## src/rtl/audio_sink_fifo.sv

```systemverilog
// audio_sink_fifo: consumer end of the sample-player handshake.
// Buffers pushed samples in a small FIFO and serialises one sample per frame
// to an external DAC as a mono, left-justified, two-slot (left/right) frame.
//
// Ports:
//   clock, resetn        system clock (rising edge), async active-low reset
//   write_audio_out      push request
//   audio_out            sample to push (two's complement, DATA_W bits)
//   clear_buffer         synchronous FIFO flush
//   audio_out_allowed    FIFO can accept a push this cycle
//   fifo_level           current FIFO occupancy (0..DEPTH)
//   bclk, lrck, sdata    serial bit clock, channel select (1 = right), data MSB first
//   underflow            one-cycle pulse when a frame starts with nothing to play
//
// Optional build macro AUDIO_SINK_HOLD_EN: on underflow the last sample is
// repeated instead of playing silence.
module audio_sink_fifo #(
    parameter int unsigned DATA_W  = 10,
    parameter int unsigned DEPTH   = 16,
    parameter int unsigned CLK_DIV = 4,
    parameter int unsigned SLOT_W  = 16
) (
    input  logic                     clock,
    input  logic                     resetn,
    input  logic                     write_audio_out,
    input  logic [DATA_W-1:0]        audio_out,
    input  logic                     clear_buffer,
    output logic                     audio_out_allowed,
    output logic [$clog2(DEPTH):0]   fifo_level,
    output logic                     bclk,
    output logic                     lrck,
    output logic                     sdata,
    output logic                     underflow
);

    localparam int unsigned PTR_W      = $clog2(DEPTH);
    localparam int unsigned CNT_W      = PTR_W + 1;
    localparam int unsigned DIV_W      = (CLK_DIV > 1) ? $clog2(CLK_DIV) : 1;
    localparam int unsigned FRAME_BITS = 2 * SLOT_W;
    localparam int unsigned BIT_W      = $clog2(FRAME_BITS);

    logic [DATA_W-1:0] mem [DEPTH];
    logic [PTR_W-1:0]  wr_ptr;
    logic [PTR_W-1:0]  rd_ptr;
    logic [CNT_W-1:0]  count;
    logic [DIV_W-1:0]  div_cnt;
    logic [BIT_W-1:0]  bit_cnt;
    logic [DATA_W-1:0] sample;

    logic              tick;
    logic              fall;
    logic              frame_start;
    logic              push;
    logic              pop;
    logic              starve;
    logic [CNT_W-1:0]  count_next;
    logic [BIT_W-1:0]  bit_next;
    logic [BIT_W-1:0]  slot_pos;
    logic [DATA_W-1:0] sample_next;
    logic [DATA_W-1:0] shifted;
    logic              sdata_next;

    assign fifo_level = count;

    // Divider wrap, bclk falling event and frame boundary decode
    always_comb begin
        tick        = (div_cnt == DIV_W'(CLK_DIV - 1));
        fall        = tick && bclk;
        frame_start = fall && (bit_cnt == BIT_W'(FRAME_BITS - 1));
        bit_next    = (bit_cnt == BIT_W'(FRAME_BITS - 1)) ? '0 : bit_cnt + BIT_W'(1);
    end

    // Handshake: a flush wins over both a push and a frame-start pop
    always_comb begin
        push   = write_audio_out && audio_out_allowed && !clear_buffer;
        pop    = frame_start && (count != '0) && !clear_buffer;
        starve = frame_start && !pop;

        count_next = count;
        if (clear_buffer) begin
            count_next = '0;
        end else if (push && !pop) begin
            count_next = count + CNT_W'(1);
        end else if (pop && !push) begin
            count_next = count - CNT_W'(1);
        end
    end

    // Sample selection and serial bit; the frame-start bit uses the new sample
    always_comb begin
        sample_next = sample;
        if (pop) begin
            sample_next = mem[rd_ptr];
        end else if (starve) begin
`ifdef AUDIO_SINK_HOLD_EN
            sample_next = sample;
`else
            sample_next = '0;
`endif
        end

        slot_pos   = (bit_next >= BIT_W'(SLOT_W)) ? bit_next - BIT_W'(SLOT_W) : bit_next;
        shifted    = sample_next << slot_pos;
        sdata_next = (slot_pos < BIT_W'(DATA_W)) && shifted[DATA_W-1];
    end

    // FIFO storage; no reset needed, reads are gated by count
    always_ff @(posedge clock) begin
        if (push) begin
            mem[wr_ptr] <= audio_out;
        end
    end

    // FIFO pointers, occupancy and handshake flag
    always_ff @(posedge clock or negedge resetn) begin
        if (!resetn) begin
            wr_ptr            <= '0;
            rd_ptr            <= '0;
            count             <= '0;
            audio_out_allowed <= 1'b1;
        end else begin
            count             <= count_next;
            audio_out_allowed <= (count_next < CNT_W'(DEPTH));
            if (clear_buffer) begin
                wr_ptr <= '0;
                rd_ptr <= '0;
            end else begin
                if (push) begin
                    wr_ptr <= wr_ptr + PTR_W'(1);
                end
                if (pop) begin
                    rd_ptr <= rd_ptr + PTR_W'(1);
                end
            end
        end
    end

    // Bit-clock divider and serializer
    always_ff @(posedge clock or negedge resetn) begin
        if (!resetn) begin
            div_cnt   <= '0;
            bclk      <= 1'b0;
            bit_cnt   <= BIT_W'(FRAME_BITS - 1);
            lrck      <= 1'b1;
            sdata     <= 1'b0;
            sample    <= '0;
            underflow <= 1'b0;
        end else begin
            div_cnt   <= tick ? '0 : div_cnt + DIV_W'(1);
            sample    <= sample_next;
            underflow <= starve;
            if (tick) begin
                bclk <= ~bclk;
            end
            if (fall) begin
                bit_cnt <= bit_next;
                lrck    <= (bit_next >= BIT_W'(SLOT_W));
                sdata   <= sdata_next;
            end
        end
    end

endmodule

```

## config.mk

```make
export PLATFORM = asap7
export DESIGN_NAME = audio_sink_fifo
export DESIGN_NICKNAME = d
export VERILOG_FILES = /design/src/rtl/audio_sink_fifo.sv
export SDC_FILE = /design/constraint.sdc
export NUM_CORES = 1
export LEC_CHECK = 0
export ABC_AREA = 1
export BUFFER_PORTS_ARGS = -buffer_cell BUFx2_ASAP7_75t_R
export CORE_ASPECT_RATIO = 1.1
export CORE_MARGIN = 2
export CORE_UTILIZATION = 42
export CORNER = BC
export CTS_CLUSTER_DIAMETER = 25
export DETAILED_ROUTE_END_ITERATION = 10
export PLACE_DENSITY_LB_ADDON = 0.05
export SLEW_MARGIN = 20
export SYNTH_ARGS = -nofsm -noshare
export SYNTH_HDL_FRONTEND = slang
export SYNTH_SLANG_ARGS = --single-unit
export TNS_END_PERCENT = 5
```

## constraint.sdc

```tcl
# times in ps, capacitances in fF
create_clock -name clock -period 238 [get_ports clock]
set_clock_uncertainty 20 [all_clocks]
set_input_delay 59.5 -clock clock [delete_from_list [all_inputs] [get_ports clock]]
set_output_delay 59.5 -clock clock [all_outputs]
set_load 0.5 [all_outputs]
```

## asap7_excerpts/config.mk

```make
# Some lines of asap7/config.mk
# A value set with ?= is a default, which the design's own settings replace.
export DONT_USE_CELLS          = *x1p*_ASAP7* *xp*_ASAP7*
export DONT_USE_CELLS          += SDF* ICG*
export MIN_ROUTING_LAYER       ?= M2
export MIN_CLK_ROUTING_LAYER   ?= M4
export MAX_ROUTING_LAYER       ?= M7
```

## asap7_excerpts/tech.lef

```lef
# Some lines of asap7/lef/asap7_tech_1x_201209.lef
LAYER M2
  TYPE ROUTING ;
  DIRECTION HORIZONTAL ;
  WIDTH 0.018 ;
  PITCH 0.045 0.036 ;
END M2
LAYER M3
  TYPE ROUTING ;
  DIRECTION VERTICAL ;
  PITCH 0.036 ;
  WIDTH 0.018 ;
END M3
LAYER M4
  TYPE ROUTING ;
  DIRECTION HORIZONTAL ;
  PITCH 0.048 ;
  WIDTH 0.024 ;
END M4
LAYER M5
  TYPE ROUTING ;
  DIRECTION VERTICAL ;
  PITCH 0.048 ;
  WIDTH 0.024 ;
END M5
LAYER M6
  TYPE ROUTING ;
  DIRECTION HORIZONTAL ;
  PITCH 0.064 ;
  WIDTH 0.032 ;
END M6
LAYER M7
  TYPE ROUTING ;
  DIRECTION VERTICAL ;
  PITCH 0.064 ;
  WIDTH 0.032 ;
  TYPE ROUTING ;
  DIRECTION VERTICAL ;
END M7
# Some lines of asap7/lef/asap7sc7p5t_28_R_1x_220121a.lef
SITE asap7sc7p5t
  CLASS CORE ;
  SIZE 0.054 BY 0.270 ;
END asap7sc7p5t
```

## asap7_excerpts/setRC.tcl

```tcl
# Some lines of asap7/setRC.tcl
# kohm/um and fF/um, for estimates until the routed wires are extracted.
set_layer_rc -layer M2 -resistance 4.62311E-02 -capacitance 1.84542E-01
set_layer_rc -layer M3 -resistance 3.63251E-02 -capacitance 1.53955E-01
set_layer_rc -layer M4 -resistance 2.03083E-02 -capacitance 1.89434E-01
set_layer_rc -layer M5 -resistance 1.93005E-02 -capacitance 1.71593E-01
set_layer_rc -layer M6 -resistance 1.18619E-02 -capacitance 1.76146E-01
set_layer_rc -layer M7 -resistance 1.25311E-02 -capacitance 1.47030E-01
set_wire_rc -signal -resistance 3.23151E-02 -capacitance 1.73323E-01
set_wire_rc -clock -resistance 5.13971E-02 -capacitance 1.44549E-01
```

## asap7_excerpts/cells.lib

```liberty
/* Excerpt of the cell library that the flow read, with its values unchanged. It holds, for a
   selection of cell families, the type with the most instances after synthesis (run 1). It also
   covers part of the worst setup path after layout (run 1). Some of that path's arcs have their
   delay table, with only the index points near the path's slews and loads. Units and nominal
   conditions, the same in each file, are given once. Other cells, attributes and tables are
   omitted. */
/* asap7/lib/NLDM/asap7sc7p5t_AO_RVT_FF_nldm_211120.lib.gz */
library (asap7sc7p5t_AO_RVT_FF_nldm_211120) {
  delay_model : table_lookup;
  capacitive_load_unit (1,ff);
  leakage_power_unit : "1pW";
  time_unit : "1ps";
  voltage_unit : "1V";
  nom_temperature : 0;
  nom_voltage : 0.77;
  operating_conditions (PVT_0P77V_0C) {
    process : 1;
    temperature : 0;
    voltage : 0.77;
  }
  lu_table_template (delay_template_7x7_x1) {
    variable_1 : input_net_transition;
    variable_2 : total_output_net_capacitance;
  }
  cell (AO21x1_ASAP7_75t_R) {
    area : 0.08748;
    leakage_power () {
      value : 82.0151;
    }
    pin (Y) {
      direction : output;
      function : "(A1 * A2) + (B)";
    }
    pin (A1) {
      direction : input;
      capacitance : 0.620008;
      rise_capacitance : 0.620008;
      fall_capacitance : 0.611597;
    }
    pin (A2) {
      direction : input;
      capacitance : 0.634173;
      rise_capacitance : 0.634173;
      fall_capacitance : 0.634001;
    }
    pin (B) {
      direction : input;
      capacitance : 0.634463;
      rise_capacitance : 0.626818;
      fall_capacitance : 0.634463;
    }
  }
  cell (AOI21x1_ASAP7_75t_R) {
    area : 0.11664;
    pin (Y) {
      direction : output;
      function : "(!A1 * !B) + (!A2 * !B)";
      timing () {
        related_pin : "A2";
        timing_sense : negative_unate;
        timing_type : combinational;
        cell_rise (delay_template_7x7_x1) {
          index_1 ("10, 20");
          index_2 ("0.72, 1.44, 2.88");
          values ( \
            "8.77546, 10.6628, 14.3608", \
            "10.5845, 12.7651, 16.7629" \
          );
        }
      }
    }
    pin (A1) {
      direction : input;
      capacitance : 1.23979;
      rise_capacitance : 1.22328;
      fall_capacitance : 1.23979;
    }
    pin (A2) {
      direction : input;
      capacitance : 1.08977;
      rise_capacitance : 1.08884;
      fall_capacitance : 1.08977;
    }
    pin (B) {
      direction : input;
      capacitance : 1.24162;
      rise_capacitance : 1.24162;
      fall_capacitance : 1.23913;
    }
  }
}
/* asap7/lib/NLDM/asap7sc7p5t_INVBUF_RVT_FF_nldm_220122.lib.gz */
library (asap7sc7p5t_INVBUF_RVT_FF_nldm_211120) {
  lu_table_template (delay_template_7x7_x1) {
    variable_1 : input_net_transition;
    variable_2 : total_output_net_capacitance;
  }
  cell (BUFx12f_ASAP7_75t_R) {
    area : 0.26244;
    pin (Y) {
      direction : output;
      function : "A";
      timing () {
        related_pin : "A";
        timing_sense : positive_unate;
        timing_type : combinational;
        cell_fall (delay_template_7x7_x1) {
          index_1 ("5, 10, 20");
          index_2 ("11.52, 23.04, 46.08");
          values ( \
            "13.9989, 16.9135, 22.1278", \
            "15.603, 18.5397, 23.7199", \
            "18.6264, 21.5805, 26.7748" \
          );
        }
      }
    }
    pin (A) {
      direction : input;
      capacitance : 2.60175;
      rise_capacitance : 2.60175;
      fall_capacitance : 2.59691;
    }
  }
  cell (BUFx6f_ASAP7_75t_R) {
    area : 0.1458;
    pin (Y) {
      direction : output;
      function : "A";
      timing () {
        related_pin : "A";
        timing_sense : positive_unate;
        timing_type : combinational;
        cell_fall (delay_template_7x7_x1) {
          index_1 ("10, 20, 40, 80");
          index_2 ("5.76, 11.52, 23.04");
          values ( \
            "14.9841, 17.745, 22.5971", \
            "18.0847, 20.795, 25.6444", \
            "22.59, 25.426, 30.38", \
            "28.9333, 31.9833, 37.1106" \
          );
        }
      }
    }
    pin (A) {
      direction : input;
      capacitance : 1.33316;
      rise_capacitance : 1.33316;
      fall_capacitance : 1.32962;
    }
  }
}
/* asap7/lib/NLDM/asap7sc7p5t_OA_RVT_FF_nldm_211120.lib.gz */
library (asap7sc7p5t_OA_RVT_FF_nldm_211120) {
  lu_table_template (delay_template_7x7_x1) {
    variable_1 : input_net_transition;
    variable_2 : total_output_net_capacitance;
  }
  cell (OA21x2_ASAP7_75t_R) {
    area : 0.10206;
    leakage_power () {
      value : 118.393;
    }
    pin (Y) {
      direction : output;
      function : "(A1 * B) + (A2 * B)";
    }
    pin (A1) {
      direction : input;
      capacitance : 0.618357;
      rise_capacitance : 0.61012;
      fall_capacitance : 0.618357;
    }
    pin (A2) {
      direction : input;
      capacitance : 0.64849;
      rise_capacitance : 0.64849;
      fall_capacitance : 0.648421;
    }
    pin (B) {
      direction : input;
      capacitance : 0.636321;
      rise_capacitance : 0.636321;
      fall_capacitance : 0.629252;
    }
  }
  cell (OAI21x1_ASAP7_75t_R) {
    area : 0.11664;
    pin (Y) {
      direction : output;
      function : "(!A1 * !A2) + (!B)";
      timing () {
        related_pin : "A1";
        timing_sense : negative_unate;
        timing_type : combinational;
        cell_fall (delay_template_7x7_x1) {
          index_1 ("10, 20, 40");
          index_2 ("0.72, 1.44, 2.88");
          values ( \
            "6.50992, 8.20331, 11.2231", \
            "7.56468, 9.48916, 12.9308", \
            "8.97011, 11.4134, 15.4485" \
          );
        }
      }
    }
    pin (A1) {
      direction : input;
      capacitance : 1.23921;
      rise_capacitance : 1.23921;
      fall_capacitance : 1.22492;
    }
    pin (A2) {
      direction : input;
      capacitance : 1.07892;
      rise_capacitance : 1.07761;
      fall_capacitance : 1.07892;
    }
    pin (B) {
      direction : input;
      capacitance : 1.37889;
      rise_capacitance : 1.37827;
      fall_capacitance : 1.37889;
    }
  }
}
/* asap7/lib/NLDM/asap7sc7p5t_SIMPLE_RVT_FF_nldm_211120.lib.gz */
library (asap7sc7p5t_SIMPLE_RVT_FF_nldm_250407) {
  lu_table_template (delay_template_7x7) {
    variable_1 : input_net_transition;
    variable_2 : total_output_net_capacitance;
  }
  cell (NAND2x1_ASAP7_75t_R) {
    area : 0.08748;
    cell_leakage_power : 73.0228;
    leakage_power () {
      value : 73.0228;
    }
    pin (Y) {
      direction : output;
      function : "(!A) + (!B)";
      timing () {
        related_pin : "B";
        timing_sense : negative_unate;
        timing_type : combinational;
        cell_rise (delay_template_7x7) {
          index_1 ("10, 20");
          index_2 ("0.72, 1.44, 2.88, 5.76");
          values ( \
            "7.80387, 9.91639, 13.8902, 21.6295", \
            "10.0462, 12.84, 17.2648, 25.0184" \
          );
        }
      }
    }
    pin (A) {
      direction : input;
      capacitance : 1.07898;
      rise_capacitance : 1.07898;
      fall_capacitance : 1.04531;
    }
    pin (B) {
      direction : input;
      capacitance : 1.08055;
      rise_capacitance : 1.07894;
      fall_capacitance : 1.08055;
    }
  }
  cell (NOR2x1_ASAP7_75t_R) {
    area : 0.08748;
    cell_leakage_power : 45.8729;
    leakage_power () {
      value : 45.8729;
    }
    pin (Y) {
      direction : output;
      function : "(!A * !B)";
      timing () {
        related_pin : "B";
        timing_sense : negative_unate;
        timing_type : combinational;
        cell_rise (delay_template_7x7) {
          index_1 ("5, 10");
          index_2 ("0.72, 1.44");
          values ( \
            "5.97304, 7.93538", \
            "7.35075, 9.4301" \
          );
        }
      }
    }
    pin (A) {
      direction : input;
      capacitance : 1.08944;
      rise_capacitance : 1.05275;
      fall_capacitance : 1.08944;
    }
    pin (B) {
      direction : input;
      capacitance : 1.10419;
      rise_capacitance : 1.10419;
      fall_capacitance : 1.10223;
    }
  }
}
/* asap7/lib/NLDM/asap7sc7p5t_SEQ_RVT_FF_nldm_220123.lib */
library (asap7sc7p5t_SEQ_RVT_FF_nldm_220123) {
  lu_table_template (delay_template_7x7) {
    variable_1 : input_net_transition;
    variable_2 : total_output_net_capacitance;
  }
  cell (DFFASRHQNx1_ASAP7_75t_R) {
    area : 0.37908;
    pin (QN) {
      direction : output;
      function : "IQN";
      timing () {
        related_pin : "CLK";
        timing_sense : non_unate;
        timing_type : rising_edge;
        cell_fall (delay_template_7x7) {
          index_1 ("10, 20");
          index_2 ("0.72, 1.44, 2.88");
          values ( \
            "38.0546, 41.9779, 48.2945", \
            "40.8568, 44.7739, 51.0991" \
          );
        }
      }
    }
    pin (CLK) {
      direction : input;
      capacitance : 0.503152;
      rise_capacitance : 0.503152;
      fall_capacitance : 0.502958;
    }
    pin (D) {
      direction : input;
      capacitance : 0.623429;
      rise_capacitance : 0.623429;
      fall_capacitance : 0.620511;
    }
    pin (RESETN) {
      direction : input;
      capacitance : 0.802909;
      rise_capacitance : 0.802909;
      fall_capacitance : 0.800303;
    }
    pin (SETN) {
      direction : input;
      capacitance : 1.16446;
      rise_capacitance : 1.16211;
      fall_capacitance : 1.16446;
    }
    ff (IQN,IQNN) {
      clear : "!SETN";
      clocked_on : "CLK";
      next_state : "!D";
      preset : "!RESETN";
    }
  }
  cell (DFFHQNx1_ASAP7_75t_R) {
    area : 0.2916;
    leakage_power () {
      value : 150.698;
    }
    pin (QN) {
      direction : output;
      function : "IQN";
    }
    pin (CLK) {
      direction : input;
      capacitance : 0.52201;
      rise_capacitance : 0.517449;
      fall_capacitance : 0.52201;
    }
    pin (D) {
      direction : input;
      capacitance : 0.62135;
      rise_capacitance : 0.62135;
      fall_capacitance : 0.619256;
    }
    ff (IQN,IQNN) {
      clocked_on : "CLK";
      next_state : "!D";
    }
  }
}
```

After elaboration in Yosys (flattened, before gate mapping)

Memories as Yosys holds them, arrays and structs flattened.
Cells that the tools add are included.

Register bits: 35
Memory bits (writable): 160
Input port bits: 14
Output and inout bits: 10
Word-level logic and storage cells: 56
Memories kept: 1

Add/subtract/negate cells: 7
Magnitude comparators: 3
Eq/ne operators: 2
Shift operators: 1
Mux-type cells: 14
Bitwise operators: 1
Reductions and logical operators: 16

Memories:

| memory | depth | bits a word | read ports | clocked after Yosys merged registers in | write ports | line | text |
|---|---|---|---|---|---|---|---|
| mem    | 16    | 10          | 1          | 0                                       | 1           | 42   | `logic [DATA_W-1:0] mem [DEPTH];` |

Operator list:

| kind                                                                  | number |
|---|---|
| 5-bit two-way mux                                                     | 5 |
| 10-bit two-way mux                                                    | 2 |
| 4-bit two-way mux                                                     | 4 |
| 5-bit by 1-bit adder with 5-bit output (second input constant)        | 2 |
| 1-bit logical AND                                                     | 10 |
| 10-bit by 5-bit left shift with 10-bit output                         | 1 |
| 4-bit by 1-bit adder with 4-bit output (second input constant)        | 2 |
| 5-bit equality test (second input constant)                           | 1 |
| 5-bit greater-or-equal comparator (second input constant)             | 1 |
| 5-bit by 4-bit < comparator with 1-bit output (second input constant) | 1 |
| 5-bit < comparator (second input constant)                            | 1 |
| 5-bit nonzero test                                                    | 1 |
| 5-bit by 1-bit subtractor with 5-bit output (second input constant)   | 1 |
| 5-bit subtractor (second input constant)                              | 1 |
| 2-bit nonzero test                                                    | 2 |
| 1-bit logical NOT                                                     | 3 |
| 2-bit by 1-bit adder with 2-bit output (second input constant)        | 1 |
| 2-bit equality test (second input constant)                           | 1 |
| 1-bit two-way mux                                                     | 2 |
| 2-bit two-way mux                                                     | 1 |
| 1-bit NOT                                                             | 1 |

Depth between registers and ports, before layout

Gate-level depths: netlist (run 1).

Depth in word-level cells: 11
Mapped depth: 13
Gate-level depth less buffers: 12

Least setup slack after synthesis (run 1)

OpenSTA, ideal clock, no wires.

Path kind: reg2reg
From: reg bit_cnt[0]
To: reg sdata
Library setup time: 15.1 ps
Data arrival time: 220.5 ps
Required time: 202.9 ps
Slack: -17.5 ps
Cell stages (with the launch flop): 13
Buffers on the path: 1
Period minus slack after synthesis: 255.5 ps
Cell sequence: DFFASRHQNx1 -> NOR2x2 -> NAND2x2 -> NOR2x2 -> NAND2x2 -> NOR3x2 -> BUFx12f -> OAI21x1 -> AOI21x1 -> NOR3x1 -> AOI21x1 -> NAND2x1 -> AOI21x1

Longest elaborated chain between the ends: 10
Elaborated cells between the ends (all ways): 16
Classes of those cells: 2 x add/sub; 2 x order compare; 1 x eq/ne; 1 x shift; 4 x mux; 6 x reduce/logical

RTL lines:

| element                                                                        | line | text |
|---|---|---|
| start: declaration                                                             | 47   | `logic [BIT_W-1:0] bit_cnt;` |
| start signal: assignment                                                       | 143  | `bit_cnt <= BIT_W'(FRAME_BITS - 1);` |
| start signal: assignment                                                       | 156  | `bit_cnt <= bit_next;` |
| branches (longest 9 deep; another with 5-bit by 1-bit adder with 5-bit output) | --   |  |
| 1-bit logical AND *                                                            | 104  | `sdata_next = (slot_pos < BIT_W'(DATA_W)) && shifted[DATA_W-1];` |
| end signal: assignment                                                         | 158  | `sdata <= sdata_next;` |
| end: declaration                                                               | 32   | `output logic sdata,` |

Every way passes the cells marked *.
A chain may end at the register's enable or synchronous reset.

Final worst setup path (run 1)

From: reg rd_ptr[0]
To: reg sdata

Longest elaborated chain between the ends: 4

RTL lines:

| element                                       | line | text |
|---|---|---|
| start: declaration                            | 44   | `logic [PTR_W-1:0] rd_ptr;` |
| start signal: assignment                      | 132  | `rd_ptr <= rd_ptr + PTR_W'(1);` |
| memory 16 x 10 bit                            | --   |  |
| 10-bit two-way mux                            | 92   | `if (pop) begin` |
| named net sample_next[5]                      | 59   | `logic [DATA_W-1:0] sample_next;` |
| 10-bit by 5-bit left shift with 10-bit output | 103  | `shifted = sample_next << slot_pos;` |
| 1-bit logical AND                             | 104  |  |

The timed path passes the listed nets, and every way through them passes these cells.

Use of the excerpt's cells after synthesis (run 1)

Cells by type:

| cell             | number | area (um^2) |
|---|---|---|
| NAND2x1          | 190    | 16.621 |
| DFFHQNx1         | 160    | 46.656 |
| OA21x2           | 115    | 11.737 |
| NOR2x1           | 113    | 9.885 |
| AO21x1           | 112    | 9.798 |
| AOI21x1          | 63     | 7.348 |
| OAI21x1          | 48     | 5.599 |
| DFFASRHQNx1      | 34     | 12.889 |
| BUFx6f           | 3      | 0.437 |
| BUFx12f          | 1      | 0.262 |
| other types (28) | 264    | 21.068 |
| all cells        | 1103   | 142.301 |

Cell delays on the worst setup path of the routed design (run 1)

Loads are pin plus wire capacitance. Wire resistance can move a delay away from a plain table lookup.

Path kind: reg2reg
Launch clock arrival: 66.0 ps

Arc by arc:

| cell        | arc       | edges        | wire delay to the input (ps) | input transition (ps) | fanout | load capacitance (fF) | arc delay (ps) |
|---|---|---|---|---|---|---|---|
| DFFASRHQNx1 | CLK to QN | rise to fall | 0.0                          | 13.8                  | 2      | 2.27                  | 46.6 |
| BUFx6f      | A to Y    | fall to fall | 0.1                          | 24.1                  | 9      | 14.96                 | 22.1 |
| BUFx12f     | A to Y    | fall to fall | 2.3                          | 19.2                  | 14     | 13.73                 | 16.7 |
| BUFx4f      | A to Y    | fall to fall | 4.2                          | 17.7                  | 2      | 1.80                  | 16.0 |
| AO21x1      | A2 to Y   | fall to fall | 0.1                          | 5.9                   | 1      | 1.15                  | 15.0 |
| NOR2x1      | B to Y    | fall to rise | 0.1                          | 9.5                   | 1      | 1.44                  | 9.2 |
| OAI21x1     | A1 to Y   | rise to fall | 0.2                          | 12.4                  | 1      | 1.34                  | 8.2 |
| AOI21x1     | A2 to Y   | fall to rise | 0.1                          | 16.9                  | 1      | 2.85                  | 15.7 |
| OAI21x1     | A1 to Y   | rise to fall | 0.9                          | 28.3                  | 1      | 1.51                  | 10.4 |
| NAND2x1     | B to Y    | fall to rise | 0.2                          | 13.3                  | 2      | 1.81                  | 11.9 |
| AOI21x1     | A2 to Y   | rise to fall | 0.1                          | 16.1                  | 1      | 1.74                  | 10.0 |
| NAND3x1     | B to Y    | fall to rise | 0.3                          | 13.5                  | 1      | 1.11                  | 13.1 |
| NAND2x1     | A to Y    | rise to fall | 0.1                          | 17.8                  | 1      | 1.24                  | 8.7 |
| AOI21x1     | A2 to Y   | fall to rise | 0.1                          | 10.2                  | 1      | 0.74                  | 8.9 |

Data arrival time: 287.3 ps
Required time: 267.8 ps
Slack: -19.5 ps

==> results of run 1 <==
==> worst paths after layout <==
kind,slack [ps],end
max,-19,sdata
min reg2reg,25,mem[11][8]
max reg2reg,-19,sdata
min in group clock,4,mem[5][0]
min,-0.2,fifo_level[3]
max in group asynchronous,137,rd_ptr[3]
==> metrics by stage <==
stage / std cells / power [W]
floorplan: 1136 / 0.001768
global placement: 1331 / 0.001855
detailed placement: 1331 / 0.001855
CTS: 1374 / 0.002906
global route: 1376 / 0.002961
finish: 1376 / 0.002891
==> power by group through the flow <==
stage	clock, W	combinational [W]	sequential, W
2_1_floorplan	0	0.000351	0.00142
3_3_place_gp	0	0.000436	0.00142
3_5_place_dp	0	0.000437	0.00142
4_1_cts	0.00108	0.000442	0.00138
5_1_grt	0.00111	0.000465	0.00138
6_report	0.00107	0.000442	0.00138
==> final cells by class <==
| cell class | instances | area, um^2 | share of cell area, % |
|---|---|---|---|
| Sequential cell | 194 | 59.54 | 36.55 |
| Tie cell | 34 | 1.487 | 0.9128 |
| Multi-Input combinational cell | 732 | 72.64 | 44.59 |
| Inverter | 102 | 4.622 | 2.837 |
| Clock inverter | 8 | 0.9185 | 0.5638 |
| Tap cell | 140 | 4.082 | 2.506 |
| Clock buffer | 24 | 4.870 | 2.989 |
| Timing Repair Buffer | 142 | 14.76 | 9.057 |
==> state kept, by name, summed over array words and instances (netlist names) <==
register / cells
mem: 160
sample: 10
fifo_level: 5
bit_cnt: 4
rd_ptr: 4
wr_ptr: 4
div_cnt: 2
audio_out_allowed: 1
bclk: 1
lrck: 1
sdata: 1
underflow: 1
==> Yosys cell counts (2+ instances only) <==
| master | number |
|---|---|
| OAI22x1 | 7 |
| AOI211x1 | 5 |
| AOI21x1 | 63 |
| NOR2x2 | 3 |
| BUFx3 | 9 |
| AO21x1 | 112 |
| DFFASRHQNx1 | 34 |
| AOI22x1 | 2 |
| NAND2x1 | 190 |
| AND3x1 | 15 |
| AO32x1 | 2 |
| INVx1 | 100 |
| NOR2x1 | 113 |
| AND2x2 | 13 |
| DFFHQNx1 | 160 |
| OA21x2 | 115 |
| BUFx2 | 60 |
| AO22x1 | 2 |
| OR2x2 | 15 |
| NOR3x1 | 4 |
| NAND2x2 | 3 |
| BUFx6f | 3 |
| XOR2x2 | 11 |
| OAI21x1 | 48 |
==> repair_timing <==
action                     4_1_cts  5_1_grt
setup buffers                    4        1
gates cloned                     2        1
gates resized for setup         19        7
pin swaps                        4        6
setup endpoints to repair        3       11
hold buffers                     5        0
hold endpoints to repair        44        0
==> layer usage <==
metal	GRT usage [%]	wire, um
M2	18.51	1410
M3	15.42	1519
M4	1.616	161
M5	1.228	39
M6	0	0
M7	0	0
==> cells by family after synthesis <==
| family | share of synthesized area (%) |
|---|---|
| AO/OA/AOI/OAI | 26.38 |
| XOR/XNOR | 1.352 |
| other | 0.03074 |
| buffers and inverters | 7.367 |
| AND/OR/NAND/NOR | 23.02 |
| flip-flops | 41.84 |
==> critical path, stage by stage, from the launching register on <==
cell and delay (ps):
DFFASRHQNx1 47, BUFx6f 22, BUFx12f 17, BUFx4f 16
AO21x1 15, NOR2x1 9, OAI21x1 8, AOI21x1 16
OAI21x1 10, NAND2x1 12, AOI21x1 10, NAND3x1 13
NAND2x1 9, AOI21x1 9
==> flow_summary.ini, run 1 <==
[placement]
place_area_um2 = 155.0
place.port_buffers = 23
dp_slack_ps = -14.47
dpl.hpwl_mm = 2.196
place.gp.congestion = 0.5635

[outcome]
violations = hold timing, setup timing
status = complete, but fails checks

[worst_setup_path]
worstReg2RegStart = rd_ptr[0]
path_class = register to register
worstSetupStartpoint = rd_ptr[0]
critPathCaptureType = register
crit_required_ps = 268
r2r_cells = 13
startpoint_type = register
cp.arrival_ps = 287
cp_max_fo = 14

[yosys]
syn-cell-area_um2 = 142.3
synth.top_cells.by_area = DFFHQNx1 (33%), NAND2x1 (12%), DFFASRHQNx1 (9.1%)
synth_flop_cell = DFFHQNx1
synth_cell_types = 38
synth_top_cell_by_area = DFFHQNx1
ys.warnings.count = 1
syn_inst = 1103
syn_avg_cell_area_um2 = 0.1290
async_flop_share_pct = 17.53
ys_ff_latch = 194
synth_top_area_share_pct = 32.79
yosysSeqAreaShare_pct = 41.84

[finish]
layout_common_cells = NAND2x1 (188), DFFHQNx1 (160), OA21x2 (115)
design_area_um2 = 162.9
final_common_cell = NAND2x1
fillerInstances = 1791
area_growth_pct = 14.49
finalNetCount = 1237
insertedDiodeCount = 0
drive_gt1_share_pct = 28.40
utilization_pct = 49.27

[power]
p_int_w = 0.002138
pwr_density_cell_nw_per_um2 = 17740
p_leak_nw = 116.6
combPwrFrac_pct = 15.3
pwr-share-seq_pct = 47.7
p_sw_w = 0.0007525
p_sw_share_pct = 26.03
ir_worst_vdd_mv = 5.864
p_clk_share_pct = 37.0

[clock_tree]
cts_tree = built
clk_latency_ps = 67
h-tree-depth = 4
root_buffer = BUFx4
cts_buffers = 17
clkSlewWorstSetupHoldPaths_ps = 15
numClockSinks = 194
clock_path_buffers = 2

[routing]
drtIter0Drc = 157
routed_wl_mm = 3.130
avgViaCountPerCell = 6.892
post-route-drc-count = 0
wl_per_cell_um = 2.275
num_vias = 9484
ant_nets = 0
drt_pass1_iterations = 4

[grt]
grt_pass1_wl_mm = 4.720
gr-total-overflow = 0
grt_pass1_vias = 8492
grt_max_degree = 29
grt_use_total_pct = 7.600

[timing]
finalSetupTns_ps = -19.49
tightestPinTransition_ps = 104.7
rsz0062_at_grt = yes
period_share_pct = 108.2
setup_viol = 1
timing.final.ws_setup_ps = -19.49
worst_hold_slack_ps = -0.2233
finalMaxSlewViolations = 0
fmax_ghz = 3.884
period_needed_ps = 257.5
hold_viol = 1
relSlewSlack_pct = 67.29

[floorplan]
start_util_pct = 43.03
die_h_um = 23.31
dieArea_um2 = 502.2
num_rows = 70
die_w_um = 21.55
io_pins = 24
core-area_um2 = 330.7

[job]
drv_cap = 0

[hold_path]
hp-class = primary input to asynchronous set/reset pin
Note: power is estimated with default switching activity, not from simulation.
==> inputs of run 2 (changes only) <==
==> constraint.sdc (replaced) <==
# times in ps, capacitances in fF
create_clock -name clock -period 250 [get_ports clock]
set_clock_uncertainty 20 [all_clocks]
set_input_delay 62.5 -clock clock [delete_from_list [all_inputs] [get_ports clock]]
set_output_delay 62.5 -clock clock [all_outputs]
set_load 0.5 [all_outputs]
==> run 2 against run 1 <==
  * The run ends with setup timing unresolved
  * Utilization shrank 0.73 points
  * Cell count shrank 1.2%
  * Wire length shrank 0.48%
==> flow_summary.ini, run 2 (synthesized netlist as in run 1, its figures left out) <==
[outcome]
status = complete, but fails checks
violations = setup timing

[routing]
ant_nets = 0
post-route-drc-count = 0
drt_pass1_iterations = 4
avgViaCountPerCell = 6.870
m2_length_mm = 1.417
drtIter0Drc = 153
m3_length_mm = 1.515
m4_length_um = 135
wl_per_cell_um = 2.292
num_vias = 9337
routed_wl_mm = 3.115

[timing]
worst_hold_slack_ps = 7.404
finalSetupTns_ps = -7.700
relSlewSlack_pct = 67.03
setup_viol = 1
rsz0062_at_grt = yes
timing.final.ws_setup_ps = -7.700
period_share_pct = 103.1
hold_viol = 0
fmax_ghz = 3.880
tightestPinTransition_ps = 105.5
finalMaxSlewViolations = 0
period_needed_ps = 257.7

[floorplan]
core-area_um2 = 330.7
io_pins = 24
die_h_um = 23.31
die_w_um = 21.55
num_rows = 70
start_util_pct = 43.03
dieArea_um2 = 502.2

[placement]
dp_slack_ps = -7.305
place_area_um2 = 153.6
place.gp.congestion = 0.5584
place.port_buffers = 23
dpl.hpwl_mm = 2.175

[clock_tree]
cts_buffers = 17
h-tree-depth = 4
numClockSinks = 194
cts_tree = built
clkSlewWorstSetupHoldPaths_ps = 17
clk_latency_ps = 66
root_buffer = BUFx4
clock_path_buffers = 2

[worst_setup_path]
cpPeakStageDelay_ps = 49
critPathCaptureType = register
worst_path_max_delay_cell = DFFASRHQNx1
cp.buffers_inverters = 2
cp.arrival_ps = 288
critPathMostFrequentCell = AOI21x1
cp_max_fo = 11
startpoint_type = register
critical_path.top_delay_family = compound AO/OA/AOI/OAI gates
crit_required_ps = 280
path_class = register to register
crit_chain = BUFx6f, BUFx3, OR2x2, AOI21x1, OAI21x1, AOI21x1, OAI21x1, AOI21x1, NOR3x1, AOI21x1, NAND2x1, AOI21x1

[power]
ir_worst_vdd_mv = 5.175
pwr_density_cell_nw_per_um2 = 16630
p_leak_nw = 113.6

[finish]
drive_gt1_share_pct = 27.07
design_area_um2 = 160.5
finalNetCount = 1220
layout_common_cells = NAND2x1 (188), DFFHQNx1 (160), OA21x2 (115)
largest_register = mem
largest_reg_flops = 160
final_common_cell = NAND2x1
insertedDiodeCount = 0
area_growth_pct = 12.79

[job]
drv_cap = 0

[grt]
gr-total-overflow = 0
grt_max_degree = 27
grt_pass1_wl_mm = 4.754
grt_use_total_pct = 7.693
grt_pass1_vias = 8320

[hold_path]
hp-class = primary input to register
[run 2: cell types whose count changed in the layout (fill, tap and decap cells not counted), sizes merged]
cell / previous run / this run
BUF: 166 / 145
INV: 109 / 113
[run 2: path summary, 6_finish.rpt]
check,slack [ps],end,startpoint,cells after the start
worst max-delay path,-8,sdata,rd_ptr[0],12
worst min-delay path,7,mem[0][1],audio_out[1],2
worst max register to register,-8,sdata,rd_ptr[0],12
worst min register to register,24,mem[11][8],mem[11][8],2
max in group asynchronous,131,sample[2],resetn,4
min in group asynchronous,12,fifo_level[0],resetn,3
[run 2: metrics by stage]
| stage | power [W] | util, % | cells |
|---|---|---|---|
| after detailed placement | 0.001758 | 46.45 | 1316 |
| after global routing | 0.002740 | 48.54 | 1359 |
| after floorplan | 0.001683 | - | 1136 |
| final | 0.002669 | 48.54 | 1359 |
| after CTS | 0.002682 | 48.44 | 1356 |
| after global placement | 0.001759 | 46.45 | 1316 |
[run 2: final cells by class]
class | instances | area (um^2)
fillers | 1770 | 170.2
multi-input cells | 732 | 72.40
flip-flops and latches | 194 | 59.54
repair buffers | 125 | 13.14
inverters | 102 | 4.593
well taps | 140 | 4.082
clock buffers | 20 | 3.835
tie cells | 34 | 1.487
clock inverters | 12 | 1.414
[run 2: power by group]
part | leakage (nW) | switching [W] | internal, W
clock network | 4.57 | 0.000485 | 0.000460
registers | 26.4 | 0.0000561 | 0.00126
logic | 82.7 | 0.000202 | 0.000210
[run 2: layer usage]
metal / track usage, % / up-vias / share of wire [%]
M1: - / 3719 / -
M4: 1.452 / 33 / 4.3
M2: 19.06 / 5325 / 45
M5: 1.373 / 0 / 1.5
M3: 15.37 / 260 / 49
M7: 0 / - / 0
M6: 0 / 0 / 0
[run 2: repair_timing]
item                                    in CTS  in global routing
endpoints found under the setup margin       1                  8
pin swaps                                    7                  1
gates cloned                                 1                  0
setup buffers                                5                  0
hold buffers                                 3                  3
gates resized for setup                     13                  3
endpoints found under the hold margin       26                  3
